### src/rtl/alu_pkg.sv
// alu_pkg: shared definitions for the bit-serial ALU.
//   - op encodings (OP_ADD, OP_SUB, OP_AND, OP_OR), 2 bits wide
//   - controller state encoding (IDLE, RUN, FIN)
//   - slices_ok(): elaboration-time check that WIDTH is a legal multiple of SLICES
package alu_pkg;

    localparam logic [1:0] OP_ADD = 2'b00;
    localparam logic [1:0] OP_SUB = 2'b01;
    localparam logic [1:0] OP_AND = 2'b10;
    localparam logic [1:0] OP_OR  = 2'b11;

    typedef enum logic [1:0] {
        IDLE = 2'd0,
        RUN  = 2'd1,
        FIN  = 2'd2
    } state_t;

    // True when the operand width can be walked in whole slices.
    function automatic bit slices_ok(input int width, input int slices);
        return (width >= 2) && (slices >= 1) && (slices <= width) &&
               ((width % slices) == 0);
    endfunction

endpackage

### src/rtl/alu_slice.sv
// alu_slice: combinational SLICES-bit ALU slice.
//   a, b   : operand slices
//   cin    : carry in from the previous slice (carry register)
//   op     : operation; SUB inverts b here so the caller only seeds cin=1
//   res    : slice result
//   cout   : carry out of the slice (0 for AND/OR)
//   c_msb  : carry into the top bit of the slice, used for signed overflow
module alu_slice
    import alu_pkg::*;
#(
    parameter int SLICES = 1
) (
    input  logic [SLICES-1:0] a,
    input  logic [SLICES-1:0] b,
    input  logic              cin,
    input  logic [1:0]        op,
    output logic [SLICES-1:0] res,
    output logic              cout,
    output logic              c_msb
);

    logic [SLICES-1:0] b_eff;
    logic [SLICES-1:0] sum;
    logic              carry;
    logic              c_top;

    // Ripple through the slice with a running variable rather than a carry
    // vector, so no vector feeds back into itself combinationally.
    always_comb begin
        b_eff = (op == OP_SUB) ? ~b : b;
        carry = cin;
        c_top = cin;
        sum   = '0;
        for (int i = 0; i < SLICES; i++) begin
            if (i == SLICES - 1) begin
                c_top = carry;
            end
            sum[i] = a[i] ^ b_eff[i] ^ carry;
            carry  = (a[i] & b_eff[i]) | (carry & (a[i] ^ b_eff[i]));
        end

        res   = sum;
        cout  = carry;
        c_msb = c_top;
        if (op == OP_AND) begin
            res   = a & b;
            cout  = 1'b0;
            c_msb = 1'b0;
        end else if (op == OP_OR) begin
            res   = a | b;
            cout  = 1'b0;
            c_msb = 1'b0;
        end
    end

endmodule

### src/rtl/alu_serial.sv
// alu_serial: multi-cycle ALU processing WIDTH-bit operands SLICES bits per
// clock, LSB first, through one alu_slice. N = WIDTH/SLICES cycles per op.
//   clk    : clock, all state changes on the rising edge
//   rstn   : synchronous active-low reset
//   start  : request, accepted when not busy (also in the done cycle)
//   op     : 00 ADD, 01 SUB, 10 AND, 11 OR, captured with start
//   a, b   : operands, captured with start
//   busy   : operation in progress
//   done   : one-cycle pulse when res/flags update
//   res    : result, held until the next completion
//   cout   : final carry (SUB: 1 = no borrow), 0 for AND/OR
//   ovf    : signed overflow for ADD/SUB, 0 for AND/OR
//   zero   : res == 0
//   neg    : res MSB
module alu_serial
    import alu_pkg::*;
#(
    parameter int WIDTH  = 8,
    parameter int SLICES = 1
) (
    input  logic             clk,
    input  logic             rstn,
    input  logic             start,
    input  logic [1:0]       op,
    input  logic [WIDTH-1:0] a,
    input  logic [WIDTH-1:0] b,
    output logic             busy,
    output logic             done,
    output logic [WIDTH-1:0] res,
    output logic             cout,
    output logic             ovf,
    output logic             zero,
    output logic             neg
);

    localparam int N     = WIDTH / SLICES;
    localparam int CNT_W = (N > 1) ? $clog2(N) : 1;
    localparam logic [CNT_W-1:0] LAST = CNT_W'(N - 1);

    generate
        if (!slices_ok(WIDTH, SLICES)) begin : g_param_check
            $error("alu_serial: WIDTH must be >= 2 and a multiple of SLICES");
        end
    endgenerate

    state_t            state_reg, state_next;
    logic [CNT_W-1:0]  cnt_reg;
    logic [WIDTH-1:0]  a_sh_reg, b_sh_reg, acc_reg;
    logic [1:0]        op_reg;
    logic              carry_reg;
    logic [WIDTH-1:0]  res_reg;
    logic              cout_reg, ovf_reg, zero_reg, neg_reg;

    logic [SLICES-1:0] s_res;
    logic              s_cout, s_cmsb;
    logic [WIDTH-1:0]  acc_shift;
    logic              accept, last, arith;

    alu_slice #(.SLICES(SLICES)) u_slice (
        .a     (a_sh_reg[SLICES-1:0]),
        .b     (b_sh_reg[SLICES-1:0]),
        .cin   (carry_reg),
        .op    (op_reg),
        .res   (s_res),
        .cout  (s_cout),
        .c_msb (s_cmsb)
    );

    // New slice bits enter at the top; after N shifts slice 0 sits at the LSB.
    assign acc_shift = (acc_reg >> SLICES) | (WIDTH'(s_res) << (WIDTH - SLICES));
    assign accept    = start && (state_reg != RUN);
    assign last      = (state_reg == RUN) && (cnt_reg == LAST);
    assign arith     = (op_reg == OP_ADD) || (op_reg == OP_SUB);

    always_comb begin
        state_next = state_reg;
        unique case (state_reg)
            IDLE:    if (start) state_next = RUN;
            RUN:     if (cnt_reg == LAST) state_next = FIN;
            FIN:     state_next = start ? RUN : IDLE;
            default: state_next = IDLE;
        endcase
    end

    always_ff @(posedge clk) begin
        if (!rstn) begin
            state_reg <= IDLE;
        end else begin
            state_reg <= state_next;
        end
    end

    always_ff @(posedge clk) begin
        if (!rstn) begin
            cnt_reg   <= '0;
            a_sh_reg  <= '0;
            b_sh_reg  <= '0;
            acc_reg   <= '0;
            op_reg    <= OP_ADD;
            carry_reg <= 1'b0;
            res_reg   <= '0;
            cout_reg  <= 1'b0;
            ovf_reg   <= 1'b0;
            zero_reg  <= 1'b0;
            neg_reg   <= 1'b0;
        end else if (accept) begin
            a_sh_reg  <= a;
            b_sh_reg  <= b;
            op_reg    <= op;
            cnt_reg   <= '0;
            // SUB is A + ~B + 1: the +1 comes in as the initial carry.
            carry_reg <= (op == OP_SUB);
        end else if (state_reg == RUN) begin
            a_sh_reg  <= a_sh_reg >> SLICES;
            b_sh_reg  <= b_sh_reg >> SLICES;
            acc_reg   <= acc_shift;
            carry_reg <= s_cout;
            cnt_reg   <= cnt_reg + 1'b1;
            if (last) begin
                res_reg  <= acc_shift;
                cout_reg <= s_cout;
                ovf_reg  <= arith ? (s_cmsb ^ s_cout) : 1'b0;
                zero_reg <= (acc_shift == '0);
                neg_reg  <= acc_shift[WIDTH-1];
            end
        end
    end

    assign busy = (state_reg == RUN);
    assign done = (state_reg == FIN);
    assign res  = res_reg;
    assign cout = cout_reg;
    assign ovf  = ovf_reg;
    assign zero = zero_reg;
    assign neg  = neg_reg;

endmodule

### config.mk
export PLATFORM = asap7
export DESIGN_NAME = alu_serial
export DESIGN_NICKNAME = d
export VERILOG_FILES = /design/src/rtl/alu_pkg.sv /design/src/rtl/alu_slice.sv /design/src/rtl/alu_serial.sv
export SDC_FILE = /design/constraint.sdc
export NUM_CORES = 1
export LEC_CHECK = 0
export ABC_AREA = 1
export BUFFER_PORTS_ARGS = -buffer_cell BUFx2_ASAP7_75t_R
export CORE_AREA = 1 1 11.4 11.6
export CORNER = TC
export CTS_CLUSTER_SIZE = 12
export DETAILED_ROUTE_END_ITERATION = 8
export DIE_AREA = 0 0 12.4 12.6
export SLEW_MARGIN = 20
export SYNTH_ARGS = -nofsm -noshare
export SYNTH_HDL_FRONTEND = slang
export SYNTH_HIERARCHICAL = 1
export SYNTH_MINIMUM_KEEP_SIZE = 0
export SYNTH_SLANG_ARGS = --single-unit
### constraint.sdc
# times in ps, capacitances in fF
create_clock -name clk -period 352 [get_ports clk]
set_clock_uncertainty 5 [all_clocks]
set_input_delay 70.4 -clock clk [delete_from_list [all_inputs] [get_ports clk]]
set_output_delay 70.4 -clock clk [all_outputs]
set_load 2 [all_outputs]
### asap7_excerpts/config.mk
# From asap7/config.mk (excerpt)
# The design's config.mk overrides what is set with ?=.
export DONT_USE_CELLS          = *x1p*_ASAP7* *xp*_ASAP7*
export DONT_USE_CELLS          += SDF* ICG*
export IO_PLACER_H             ?= M4
export IO_PLACER_V             ?= M5
export MIN_ROUTING_LAYER       ?= M2
export MIN_CLK_ROUTING_LAYER   ?= M4
export MAX_ROUTING_LAYER       ?= M7
### asap7_excerpts/tech.lef
# From asap7/lef/asap7_tech_1x_201209.lef (excerpt)
LAYER M2
  TYPE ROUTING ;
  DIRECTION HORIZONTAL ;
  WIDTH 0.018 ;
  PITCH 0.045 0.036 ;
END M2
LAYER M3
  TYPE ROUTING ;
  DIRECTION VERTICAL ;
  PITCH 0.036 ;
  WIDTH 0.018 ;
END M3
LAYER M4
  TYPE ROUTING ;
  DIRECTION HORIZONTAL ;
  PITCH 0.048 ;
  WIDTH 0.024 ;
END M4
LAYER M5
  TYPE ROUTING ;
  DIRECTION VERTICAL ;
  PITCH 0.048 ;
  WIDTH 0.024 ;
END M5
LAYER M6
  TYPE ROUTING ;
  DIRECTION HORIZONTAL ;
  PITCH 0.064 ;
  WIDTH 0.032 ;
END M6
LAYER M7
  TYPE ROUTING ;
  DIRECTION VERTICAL ;
  PITCH 0.064 ;
  WIDTH 0.032 ;
  TYPE ROUTING ;
  DIRECTION VERTICAL ;
END M7
# From asap7/lef/asap7sc7p5t_28_R_1x_220121a.lef (excerpt)
SITE asap7sc7p5t
  CLASS CORE ;
  SIZE 0.054 BY 0.270 ;
END asap7sc7p5t
### asap7_excerpts/setRC.tcl
# From asap7/setRC.tcl (excerpt)
# Resistance in kohm and capacitance in fF, per um of wire. Final timing uses extracted values instead.
set_layer_rc -layer M2 -resistance 4.62311E-02 -capacitance 1.84542E-01
set_layer_rc -layer M3 -resistance 3.63251E-02 -capacitance 1.53955E-01
set_layer_rc -layer M4 -resistance 2.03083E-02 -capacitance 1.89434E-01
set_layer_rc -layer M5 -resistance 1.93005E-02 -capacitance 1.71593E-01
set_layer_rc -layer M6 -resistance 1.18619E-02 -capacitance 1.76146E-01
set_layer_rc -layer M7 -resistance 1.25311E-02 -capacitance 1.47030E-01
set_wire_rc -signal -resistance 3.23151E-02 -capacitance 1.73323E-01
set_wire_rc -clock -resistance 5.13971E-02 -capacitance 1.44549E-01
### asap7_excerpts/cells.lib
/* Excerpt of the cell library that the flow read, with its values unchanged. Cells: for some kinds
   of gate, the type with the most total area after synthesis (run 1). Some cells of the worst setup
   path after synthesis (run 1) are included. Delay tables are given for some arcs of that path. Of
   an arc's conditions, only those that set its delay on the path are kept. The other tables are
   samples, cut to their first index points. Units and nominal conditions, the same in each file,
   are given once. Everything else is left out. */
/* asap7/lib/NLDM/asap7sc7p5t_AO_RVT_TT_nldm_211120.lib.gz */
library (asap7sc7p5t_AO_RVT_TT_nldm_211120) {
  delay_model : table_lookup;
  capacitive_load_unit (1,ff);
  leakage_power_unit : "1pW";
  time_unit : "1ps";
  voltage_unit : "1V";
  input_threshold_pct_fall : 50;
  input_threshold_pct_rise : 50;
  nom_temperature : 25;
  nom_voltage : 0.7;
  output_threshold_pct_fall : 50;
  output_threshold_pct_rise : 50;
  slew_lower_threshold_pct_fall : 10;
  slew_lower_threshold_pct_rise : 10;
  slew_upper_threshold_pct_fall : 90;
  slew_upper_threshold_pct_rise : 90;
  operating_conditions (PVT_0P7V_25C) {
    process : 1;
    temperature : 25;
    voltage : 0.7;
  }
  lu_table_template (delay_template_7x7_x1) {
    variable_1 : input_net_transition;
    variable_2 : total_output_net_capacitance;
  }
  power_lut_template (power_template_7x7_x1) {
    variable_1 : input_transition_time;
    variable_2 : total_output_net_capacitance;
  }
  cell (AOI21x1_ASAP7_75t_R) {
    area : 0.11664;
    leakage_power () {
      value : 126.959;
    }
    pin (Y) {
      direction : output;
      function : "(!A1 * !B) + (!A2 * !B)";
      timing () {
        related_pin : "B";
        timing_sense : negative_unate;
        timing_type : combinational;
        when : "(A1 * !A2)";
        cell_rise (delay_template_7x7_x1) {
          index_1 ("5, 10, 20, 40, 80, 160, 320");
          index_2 ("0.36, 0.72, 1.44, 2.88, 5.76, 11.52, 23.04");
          values ( \
            "8.80199, 10.2761, 13.1697, 18.8431, 30.0584, 52.3643, 96.8933", \
            "10.3047, 11.7541, 14.7002, 20.4118, 31.6265, 53.9589, 98.4339", \
            "13.0771, 14.8806, 17.9231, 23.5692, 34.8207, 57.2122, 101.641", \
            "16.8376, 19.17, 23.2923, 30.0869, 41.5055, 63.7484, 108.211", \
            "21.7051, 24.8988, 30.3837, 39.5375, 54.1464, 77.5279, 121.396", \
            "28.1571, 32.4026, 39.7459, 52.1511, 71.3536, 102.296, 149.052", \
            "36.7224, 42.3474, 52.0501, 68.4358, 94.4841, 135.466, 197.9" \
          );
        }
      }
      internal_power () {
        related_pin : "B";
        when : "(!A1 * !A2)";
        rise_power (power_template_7x7_x1) {
          index_1 ("5, 10, 20");
          index_2 ("0.36, 0.72, 1.44");
          values ( \
            "0.253657, 0.257604, 0.26242", \
            "0.247912, 0.252821, 0.257262", \
            "0.24765, 0.247589, 0.24913" \
          );
        }
      }
    }
    pin (A1) {
      direction : input;
      capacitance : 1.11252;
    }
    pin (A2) {
      direction : input;
      capacitance : 0.963289;
    }
    pin (B) {
      direction : input;
      capacitance : 1.13437;
    }
  }
}
/* asap7/lib/NLDM/asap7sc7p5t_SEQ_RVT_TT_nldm_220123.lib */
library (asap7sc7p5t_SEQ_RVT_TT_nldm_220123) {
  power_lut_template (passive_power_template_7x1) {
    variable_1 : input_transition_time;
  }
  cell (DFFHQNx1_ASAP7_75t_R) {
    area : 0.2916;
    leakage_power () {
      value : 229.737;
    }
    pin (QN) {
      direction : output;
      function : "IQN";
    }
    pin (CLK) {
      direction : input;
      capacitance : 0.474736;
      internal_power () {
        when : "(!D * !QN)";
        fall_power (passive_power_template_7x1) {
          index_1 ("5, 10, 20");
          values ( \
            "0.573837, 0.570405, 0.564506" \
          );
        }
      }
    }
    pin (D) {
      direction : input;
      capacitance : 0.558822;
    }
    ff (IQN,IQNN) {
      clocked_on : "CLK";
      next_state : "!D";
    }
  }
}
/* asap7/lib/NLDM/asap7sc7p5t_SIMPLE_RVT_TT_nldm_211120.lib.gz */
library (asap7sc7p5t_SIMPLE_RVT_TT_nldm_211120) {
  lu_table_template (delay_template_7x7_x1) {
    variable_1 : input_net_transition;
    variable_2 : total_output_net_capacitance;
  }
  cell (NAND2x1_ASAP7_75t_R) {
    area : 0.08748;
    leakage_power () {
      value : 91.2355;
    }
    pin (Y) {
      direction : output;
      function : "(!A) + (!B)";
      timing () {
        related_pin : "B";
        timing_sense : negative_unate;
        timing_type : combinational;
        cell_rise (delay_template_7x7_x1) {
          index_1 ("5, 10, 20, 40, 80, 160, 320");
          index_2 ("0.72, 1.44, 2.88, 5.76, 11.52, 23.04, 46.08");
          values ( \
            "8.419, 11.4826, 17.3441, 28.825, 51.5979, 97.0323, 187.847", \
            "10.162, 13.1686, 19.0423, 30.5922, 53.3917, 98.8044, 189.635", \
            "13.3084, 16.7799, 22.6515, 34.1504, 57.0868, 102.469, 193.251", \
            "17.7759, 22.5123, 29.8862, 41.8162, 64.6018, 110.272, 200.694", \
            "24.1527, 30.6965, 40.686, 55.8825, 79.3889, 124.63, 215.237", \
            "33.4962, 42.2914, 56.0224, 77.1194, 108.249, 155.287, 246.146", \
            "47.5216, 58.9688, 78.0247, 106.629, 149.89, 212.137, 307.112" \
          );
        }
      }
    }
    pin (A) {
      direction : input;
      capacitance : 0.990183;
    }
    pin (B) {
      direction : input;
      capacitance : 0.990331;
    }
  }
  cell (NOR2x1_ASAP7_75t_R) {
    area : 0.08748;
    leakage_power () {
      value : 82.0628;
    }
    pin (Y) {
      direction : output;
      function : "(!A * !B)";
    }
    pin (A) {
      direction : input;
      capacitance : 1.00136;
    }
    pin (B) {
      direction : input;
      capacitance : 1.01718;
    }
  }
  cell (XNOR2x1_ASAP7_75t_R) {
    area : 0.17496;
    pin (Y) {
      direction : output;
      function : "(A * B) + (!A * !B)";
      timing () {
        related_pin : "B";
        timing_sense : positive_unate;
        timing_type : combinational;
        when : "A";
        cell_rise (delay_template_7x7_x1) {
          index_1 ("5, 10, 20, 40, 80, 160, 320");
          index_2 ("0.72, 1.44, 2.88, 5.76, 11.52, 23.04, 46.08");
          values ( \
            "19.3658, 21.4455, 24.9626, 31.2122, 42.8839, 65.7244, 111.225", \
            "20.511, 22.589, 26.14, 32.3842, 44.0577, 66.9062, 112.406", \
            "22.8288, 24.8575, 28.4191, 34.6626, 46.3444, 69.1634, 114.738", \
            "26.5616, 28.6793, 32.3506, 38.7145, 50.4464, 73.3085, 118.831", \
            "32.2689, 34.4642, 38.1911, 44.6538, 56.5189, 79.5159, 125.016", \
            "40.1021, 42.4455, 46.3233, 52.9193, 64.8515, 87.8972, 133.835", \
            "50.396, 53.0835, 57.3346, 64.2145, 76.3749, 99.424, 145.03" \
          );
        }
      }
    }
    pin (A) {
      direction : input;
      capacitance : 1.51956;
    }
    pin (B) {
      direction : input;
      capacitance : 1.51635;
    }
  }
}
* Use of the excerpt's cells after synthesis (run 1)
Instances and area:
- DFFHQNx1 | number 42, area of all instances 12.247 um2
- AOI21x1 | number 42, area of all instances 4.899 um2
- NAND2x1 | number 29, area of all instances 2.537 um2
- NOR2x1 | number 28, area of all instances 2.449 um2
- XNOR2x1 | number 1, area of all instances 0.175 um2
- other types (17) | number 111, area of all instances 9.200 um2
- total | number 253, area of all instances 31.507 um2

* Cell delays on the worst setup path before layout (run 1)
No wires, ideal clock.
Launch: path kind reg-to-reg, launch clock arrival 0.0 ps
Arcs:
- DFFHQNx1 | pins CLK->QN, edge in and out rise->fall, input slew 0.0 ps, load 1.44 fF, cell delay 48.9 ps
- INVx1 | pins A->Y, edge in and out fall->rise, input slew 24.9 ps, load 5.64 fF, cell delay 33.8 ps
- INVx3 | pins A->Y, edge in and out rise->fall, input slew 52.8 ps, load 2.53 fF, cell delay 15.0 ps
- NAND2x1 | pins B->Y, edge in and out fall->rise, input slew 16.8 ps, load 1.51 fF, cell delay 15.9 ps
- XNOR2x1 | pins B->Y, edge in and out rise->rise, input slew 22.9 ps, load 1.49 fF, cell delay 25.5 ps
- FAx1 | pins CI->SN, edge in and out rise->rise, input slew 25.2 ps, load 1.02 fF, cell delay 45.6 ps
- NOR2x1 | pins B->Y, edge in and out rise->fall, input slew 45.3 ps, load 1.13 fF, cell delay 18.5 ps
- AOI21x1 | pins B->Y, edge in and out fall->rise, input slew 22.8 ps, load 2.04 fF, cell delay 21.1 ps
- NAND2x2 | pins B->Y, edge in and out rise->fall, input slew 27.1 ps, load 2.54 fF, cell delay 13.8 ps
- NOR2x1 | pins A->Y, edge in and out fall->rise, input slew 15.9 ps, load 0.99 fF, cell delay 13.6 ps
- NAND2x1 | pins B->Y, edge in and out rise->fall, input slew 17.2 ps, load 1.00 fF, cell delay 10.7 ps
- NOR2x1 | pins A->Y, edge in and out fall->rise, input slew 12.2 ps, load 0.99 fF, cell delay 12.7 ps
- NAND2x1 | pins B->Y, edge in and out rise->fall, input slew 13.9 ps, load 0.96 fF, cell delay 9.8 ps
- AOI21x1 | pins A2->Y, edge in and out fall->rise, input slew 12.8 ps, load 0.56 fF, cell delay 11.7 ps
At the end point: data arrival time 296.6 ps, data required time 325.5 ps, slack 28.9 ps

==> results of run 1 <==
-- cells by family after synthesis --
kind of cell | share of synthesized area [%]
simple gates | 23.5
buf+inv | 8.98
flops | 38.9
xor+xnor | 1.06
fa+ha+maj | 0.648
compound gates | 26.9
-- layout make-up --
type | count | area, um2 | share of cell area [%]
tap | 76 | 2.22 | 6.00
inverter | 38 | 1.75 | 4.74
multi-input combinational | 160 | 16.4 | 44.5
sequential | 42 | 12.2 | 33.2
timing repair buffer | 41 | 3.15 | 8.53
clock buffer | 8 | 1.12 | 3.04
-- cells in the final DEF, fill, tap and decap left out --
master	netlist	routed
INVx3_ASAP7_75t_R	2	2
OA21x2_ASAP7_75t_R	16	16
AO21x1_ASAP7_75t_R	3	3
AOI211x1_ASAP7_75t_R	1	1
BUFx2_ASAP7_75t_R	8	39
AND3x1_ASAP7_75t_R	5	5
AND2x2_ASAP7_75t_R	9	9
BUFx4f_ASAP7_75t_R	0	1
OR3x1_ASAP7_75t_R	7	7
AOI21x1_ASAP7_75t_R	42	42
AND2x4_ASAP7_75t_R	1	1
FAx1_ASAP7_75t_R	1	1
BUFx10_ASAP7_75t_R	0	1
NAND2x1_ASAP7_75t_R	29	29
INVx1_ASAP7_75t_R	34	34
BUFx6f_ASAP7_75t_R	1	1
XNOR2x1_ASAP7_75t_R	1	1
XNOR2x2_ASAP7_75t_R	1	1
OAI21x1_ASAP7_75t_R	13	13
BUFx24_ASAP7_75t_R	0	1
DFFHQNx1_ASAP7_75t_R	42	42
NAND2x2_ASAP7_75t_R	3	3
NOR2x1_ASAP7_75t_R	28	28
INVx2_ASAP7_75t_R	2	2
BUFx3_ASAP7_75t_R	4	6
-- critical path: cells and delay by family, from the launching register on --
| kind | cells | cell delay (ps) |
|---|---|---|
| and+or+nand+nor | 7 | 96 |
| AOI/OAI and AO/OA | 2 | 32 |
| xor gates and xnor gates | 1 | 26 |
| buffers and inverters | 2 | 33 |
| DFF | 1 | 63 |
| adders and majority gates | 1 | 47 |
-- synth_stat cells (2+ instances only) --
cell                  count  area, um2
NAND2x1_ASAP7_75t_R      29       2.54
INVx2_ASAP7_75t_R         2      0.117
OAI21x1_ASAP7_75t_R      13       1.52
OA21x2_ASAP7_75t_R       16       1.63
AOI21x1_ASAP7_75t_R      42       4.90
BUFx3_ASAP7_75t_R         4      0.350
OR3x1_ASAP7_75t_R         7      0.612
NOR2x1_ASAP7_75t_R       28       2.45
AO21x1_ASAP7_75t_R        3      0.262
AND3x1_ASAP7_75t_R        5      0.437
NAND2x2_ASAP7_75t_R       3      0.437
DFFHQNx1_ASAP7_75t_R     42       12.2
AND2x2_ASAP7_75t_R        9      0.787
INVx1_ASAP7_75t_R        34       1.49
BUFx2_ASAP7_75t_R         8      0.583
INVx3_ASAP7_75t_R         2      0.146
-- metrics by stage --
step	setup slack (ps)	instance area [um2]
6_report	32.6	36.9
5_1_grt	16.5	36.9
4_1_cts	30.3	36.9
3_5_place_dp	38.9	35.8
3_3_place_gp	42.5	35.8
2_1_floorplan	28.9	31.5
-- metal layers --
metal,vias to the layer above,part of all wire (%)
M1,862,-
M2,1050,42
M3,68,45
M4,21,8.9
M5,0,3.9
M6,0,0
M7,-,0
-- worst max-delay path by stage --
stage                                       from                end  depth (start not counted)  slack, ps
after floorplan           op_reg[1]$_SDFFE_PN0P_  zero$_SDFFE_PN0P_                         13         29
after global placement    op_reg[1]$_SDFFE_PN0P_  zero$_SDFFE_PN0P_                         13         43
after detailed placement  op_reg[1]$_SDFFE_PN0P_  zero$_SDFFE_PN0P_                         13         39
after CTS                 op_reg[1]$_SDFFE_PN0P_  zero$_SDFFE_PN0P_                         13         30
after global routing      op_reg[1]$_SDFFE_PN0P_  zero$_SDFFE_PN0P_                         13         17
final                     op_reg[1]$_SDFFE_PN0P_  zero$_SDFFE_PN0P_                         13         33
-- power by group through the flow --
stage          Sequential [mW]  Combinational (mW)  Clock, mW
2_1_floorplan            0.159              0.0476          0
3_3_place_gp             0.159              0.0558          0
3_5_place_dp             0.159              0.0561          0
4_1_cts                  0.153              0.0562      0.109
5_1_grt                  0.153              0.0588      0.114
6_report                 0.153              0.0555      0.107
==> results summary, run 1 <==
The internal cell power is 0.230 mW. The number of nets with antenna violations after detailed routing is 0. The maximum fanout along the worst path came out at 3. The worst hold margin came out at 23.8 ps. Cells with a size suffix above 1 make up 28.7% of the layout.

For this run, the leading register cell type out of synthesis is DFFHQNx1_ASAP7_75t_R. The via count came out at 2001. The switching power of the nets came out at 0.0854 mW.

Counting the buffers created by CTS gives 5. The path with the worst hold slack has its endpoint at op_reg[0]$_SDFFE_PN0P_. The worst hold path was traced through 3 stages. The number of diodes added for antenna fixing is 0.

The total of fill cells in the finished design came out at 543. The port buffer count came out at 34. The final-report max-slew violation count was 0. The clock share of power came out at 34.0%.

Entering global routing, the biggest net connects 20 pins. The area of the die is 156 um2. The post-route fraction of the period consumed by the critical path came out at 90.7%. Across the run, the number of max-cap violations was 0. Global routing used 1.97% of the available M4 tracks.

The wire length per cell is 1.42 um. The combinational group share of total power came out at 17.6%. From bottom edge to top edge, the die measures 12.6 um. The post-detailed-placement half-perimeter wirelength came out at 387 um.

The die width came out at 12.4 um. After global routing the overflow that remains totals 0. The final weighted congestion in routability-driven placement came out at 0.522.

The data required time at the worst endpoint came out at 386 ps. Of the total power, registers draw 48.4%. The average vias per placed instance came out at 5.48.

The switching share of power came out at 27.0%. The number of cell instances on the worst register-to-register path is 13. Excluding fillers, the count of instances in the completed layout stands at 365. The floorplan core area came out at 106 um2.

The worst stage delay on the critical path is 63 ps. For this design, the slowest cell found on the critical path is DFFHQNx1_ASAP7_75t_R. The total number of placement rows is 38. The launch instance of the worst min-delay path is op[0].

The data arrival time at the worst-slack endpoint is 353 ps. The leakage dissipation came out at 31.1 nW. Global routing used 4.26% of the available tracks. Setup repair after global routing left no endpoint under its margin.

The synthesis-stage register bit count is 42. The share of the core filled with cells in the final layout is 34.7%. The M3 wire length came out at 231 um. The final sum of negative setup slack is 0 ps. The worst register-to-register path ends at zero$_SDFFE_PN0P_. The number of nets handed over by synthesis was 275. The global routing usage on M2 is 9.84%. The quantity of gates resized following cts is 0. CTS built an H-tree with a depth of 2. The distinct cell type count after synthesis is 22. The total length of routed M4 wires is 46 um.

The cell count after synthesis came out at 253. The register clock-pin slew on the reported worst setup and hold paths is 43 ps. Summing the sequential cell areas from Yosys gives 38.9% of the chip area. The first global-routing pass estimated 872 um of wire. For flop-to-flop paths, the worst setup slack is 33 ps. The boundary pin count came out at 35. The signal on the critical path passes through INVx1, INVx3, NAND2x1, XNOR2x1, FAx1, NOR2x1, AOI21x1, NAND2x2, NOR2x1, NAND2x1, NOR2x1, NAND2x1, AOI21x1.

The clock sink total came out at 42. The effective utilization at floorplan came out at 29.6%. The total power came out at 0.316 mW.

For this run, global-route usage on M3 was measured as 7.77%. The Yosys warning count came out at 33. The post-CTS setup buffer count is 0.

The clock reaches the later pin of the worst-skew pair after 56 ps. The run finished with clean final reports. The post-synthesis to final-layout area growth is 17.2%. In this run the clock root is driven by a BUFx2_ASAP7_75t_R. The cell count after placement is 357. The via count of the first global-routing pass came out at 1934. The residual DRC count is 0. The worst setup path is launched from a flop.

The cts-stage hold buffer count came out at 0. The final-report hold violation count came out at 0. The final critical delay including setup and external delays is 319 ps. The worst-case IR drop observed on VDD is 4.04 mV. The setup path with the least slack is of type reg -> reg. The number of DRC markers in iteration 0 came out at 31. The number of endpoints failing setup at the final stage came out at 0. The critical path endpoint category is a flop. The routed wire length is 518 um. TritonCTS built the clock tree. The cell area power density is 8550 nW/um2. After synthesis, the mean cell area works out to 0.125 um2.

The first detailed-routing pass ran for 2 iterations. The synthesized netlist occupies a cell area of 31.5 um2. The path type of the worst min-delay path is in -> reg.

The maximum number of buffers from clock root to sink is 2. M2 is the most crowded layer. For this run, the post-layout net count is 310. For this run, the top clock speed supported by timing is 3.13 GHz. The post-route M2 wirelength came out at 220 um. The slew of the pin with the lowest slew margin came out at 109 ps. The share of synthesized flip-flops with an asynchronous set or reset is 0%.

The worst slew slack as a fraction of its limit is 65.9%. In this run the critical register-to-register path is launched from op_reg[1]$_SDFFE_PN0P_.
Note: power is estimated with default switching activity, not from simulation.
==> inputs of run 2 (changes only) <==
--- a/config.mk
+++ b/config.mk
@@ -12,6 +12,7 @@
 export CTS_CLUSTER_SIZE = 12
 export DETAILED_ROUTE_END_ITERATION = 8
 export DIE_AREA = 0 0 12.4 12.6
+export MAX_ROUTING_LAYER = M5
 export SLEW_MARGIN = 20
 export SYNTH_ARGS = -nofsm -noshare
 export SYNTH_HDL_FRONTEND = slang
==> results summary, run 2 (synthesized netlist as in run 1, its figures left out) <==
The number of cell instances on the worst register-to-register path is 13 (unchanged). The final weighted congestion in routability-driven placement was 0.549 (+5.1%). The floorplan core area is 106 um2 (unchanged). The routing usage on M3 is 7.58% (-0.19 points). The area of the die came out at 156 um2 (unchanged). The final standard cell count with taps included and fillers excluded is 364 (-0.27%).

The final cell area excluding filler cells is 36.3 um2 (-1.7%). The worst slack at placement was 37.5 ps (-1.42 ps). TritonCTS built the clock tree. The source of the worst register-to-register timing path is op_reg[1]$_SDFFE_PN0P_. The final sum of negative setup slack is 0 ps (unchanged). The post-synthesis to final-layout area growth came out at 15.2%.

The quantity of gates resized following cts came out at 0 (unchanged). The global routing usage on M2 is 10.4% (+0.54 points). The post-route fraction of the period consumed by the critical path is 90.3% (-0.43 points).

The cts-stage hold buffer count is 0 (unchanged). The number of endpoints failing setup at the final stage came out at 0 (unchanged). The port buffer count is 34 (unchanged). The capture point of the worst reg-to-reg path is zero$_SDFFE_PN0P_. Setup repair after global routing left no endpoint under its margin.

The maximum number of buffers from clock root to sink came out at 2 (unchanged). The via count of the first global-routing pass is 1915 (-0.98%). The residual DRC count came out at 0 (unchanged). The routed wire length was 522 um (+0.77%). The first-pass iteration count of the detailed router is 2 (unchanged). The boundary pin count is 35 (unchanged). The slew of the pin with the lowest slew margin came out at 112 ps (+2.84 ps). The achievable clock frequency came out at 3.15 GHz (+0.48%). The worst hold margin is 27.3 ps (+3.51 ps). The wire length per cell came to 1.43 um (+1.0%). The max-capacitance violation count was 0 (unchanged). The data arrival time at the worst-slack endpoint is 352 ps (about the same).

The average vias per placed instance is 5.46 (-0.33%). The final-report hold violation count is 0 (unchanged). The minimum setup slack among reg-to-reg paths is 34 ps (+2 ps). The smallest setup slack after layout came out at 34.2 ps (+1.52 ps). The root buffer selected by CTS is BUFx2_ASAP7_75t_R. The run finished with clean final reports.

In this run the most used layer during global routing was M2. The worst hold path terminates at op_reg[0]$_SDFFE_PN0P_. The leakage dissipation is 30.1 nW (-3.3%). The H-tree depth came out at 2 (unchanged). The worst setup path is launched from a flop. The effective utilization at floorplan is 29.6% (unchanged).

The M4 usage in global routing is 1.50% (-0.47 points). The maximum vdd ir drop was 2.06 mV (-49%). The number of DRC markers in iteration 0 came out at 13 (-58%).

The post-detailed-placement half-perimeter wirelength was 385 um (-0.49%). The proportion of layout cells with a drive suffix above 1 came out at 28.5% (-0.25 points). The die width came out at 12.4 um (unchanged). In this run the most critical hold path is launched from op[0]. The total number of placement rows was 38 (unchanged).

The number of nets with antenna violations after detailed routing came to 0 (unchanged). The final-report max-slew violation count is 0 (unchanged). The via count is 1989 (-0.60%).

The register clock-pin slew on the reported worst setup and hold paths was 36 ps (-7 ps). The largest net degree at the start of global routing is 20 (unchanged). The clock sink total is 42 (unchanged).

The maximum fanout along the worst path is 3 (unchanged). The die boundary height is 12.6 um (unchanged). The clock latency at the later pin of the worst-skew pair came to 53 ps (-3 ps). The cell area power density is 7490 nW/um2 (-12%). The cell area reported after detailed placement came out at 35.8 um2 (unchanged). The first-pass GRT wire length is 866 um (-0.69%).

The cell count after placement is 357 (unchanged). The final critical delay including setup and external delays came out at 318 ps (-1.52 ps). The worst slew slack as a fraction of its limit is 65.0% (-0.89 points). The remaining global-route overflow came out at 0 (unchanged). The data required time at the worst endpoint was 386 ps (about the same). The total of fill cells in the finished design was 529 (-2.6%). The final net count is 310 (unchanged). The total clock buffers created by CTS came out at 5 (unchanged). The worst setup path is captured at a flop. The hold-critical path depth came out at 3 (unchanged).

The path class of the tightest hold or removal check is in -> reg. Leaving out fill and tap cells, the most frequent cells in the layout are AOI21x1_ASAP7_75t_R (42), DFFHQNx1_ASAP7_75t_R (42), BUFx2_ASAP7_75t_R (41). The post-CTS setup buffer count is 0 (unchanged). The start-to-end type of the worst setup path is reg -> reg. The number of diodes added for antenna fixing is 0 (unchanged). The overall routing resource usage is 5.58% (+1.3 points).
run 2: changes by cell type in the layout (fill, tap and decap cells not counted):
cell                previous run  this run
BUFx24_ASAP7_75t_R             1         0
BUFx10_ASAP7_75t_R             1         0
BUFx2_ASAP7_75t_R             39        41
BUFx4f_ASAP7_75t_R             1         0
run 2: cell type report:
type,instances,area [um2],share of cell area (%)
Multi-Input combinational cell,160,16.4,45.3
Sequential cell,42,12.2,33.7
Timing Repair Buffer,41,3.15,8.67
Tap cell,76,2.22,6.10
Inverter,38,1.75,4.82
Clock buffer,7,0.510,1.41
run 2: critical path, stage by stage (launching register included):
cell                  delay [ps]
DFFHQNx1_ASAP7_75t_R          61
INVx1_ASAP7_75t_R             21
INVx3_ASAP7_75t_R             12
NAND2x1_ASAP7_75t_R           15
XNOR2x1_ASAP7_75t_R           26
FAx1_ASAP7_75t_R              48
NOR2x1_ASAP7_75t_R            19
AOI21x1_ASAP7_75t_R           20
NAND2x2_ASAP7_75t_R           14
NOR2x1_ASAP7_75t_R            14
NAND2x1_ASAP7_75t_R           11
NOR2x1_ASAP7_75t_R            13
NAND2x1_ASAP7_75t_R           10
AOI21x1_ASAP7_75t_R           12
run 2: power by group:
part / switching, mW / total, mW / internal, mW
Clock: 0.0434 / 0.0635 / 0.0201
Combinational: 0.0336 / 0.0556 / 0.0220
Sequential: 0.00407 / 0.153 / 0.149
Total: 0.0810 / 0.272 / 0.191
run 2: routing by layer:
layer / up-vias / routed length (um)
M7: - / 0
M6: 0 / 0
M5: 0 / 25
M4: 25 / 36
M3: 73 / 224
M2: 1031 / 235
M1: 860 / -
run 2: worst max path at each step:
stage                                start                 to  slack, ps
floorplan           op_reg[1]$_SDFFE_PN0P_  zero$_SDFFE_PN0P_         29
global placement    op_reg[1]$_SDFFE_PN0P_  zero$_SDFFE_PN0P_         42
detailed placement  op_reg[1]$_SDFFE_PN0P_  zero$_SDFFE_PN0P_         37
CTS                 op_reg[1]$_SDFFE_PN0P_  zero$_SDFFE_PN0P_         33
global route        op_reg[1]$_SDFFE_PN0P_  zero$_SDFFE_PN0P_         18
finish              op_reg[1]$_SDFFE_PN0P_  zero$_SDFFE_PN0P_         34
run 2: per-stage QoR:
stage	power, mW	util, %
2_1_floorplan	0.207	-
3_3_place_gp	0.215	33.6
3_5_place_dp	0.215	33.6
5_1_grt	0.282	34.1
6_report	0.272	34.1
4_1_cts	0.275	34.1
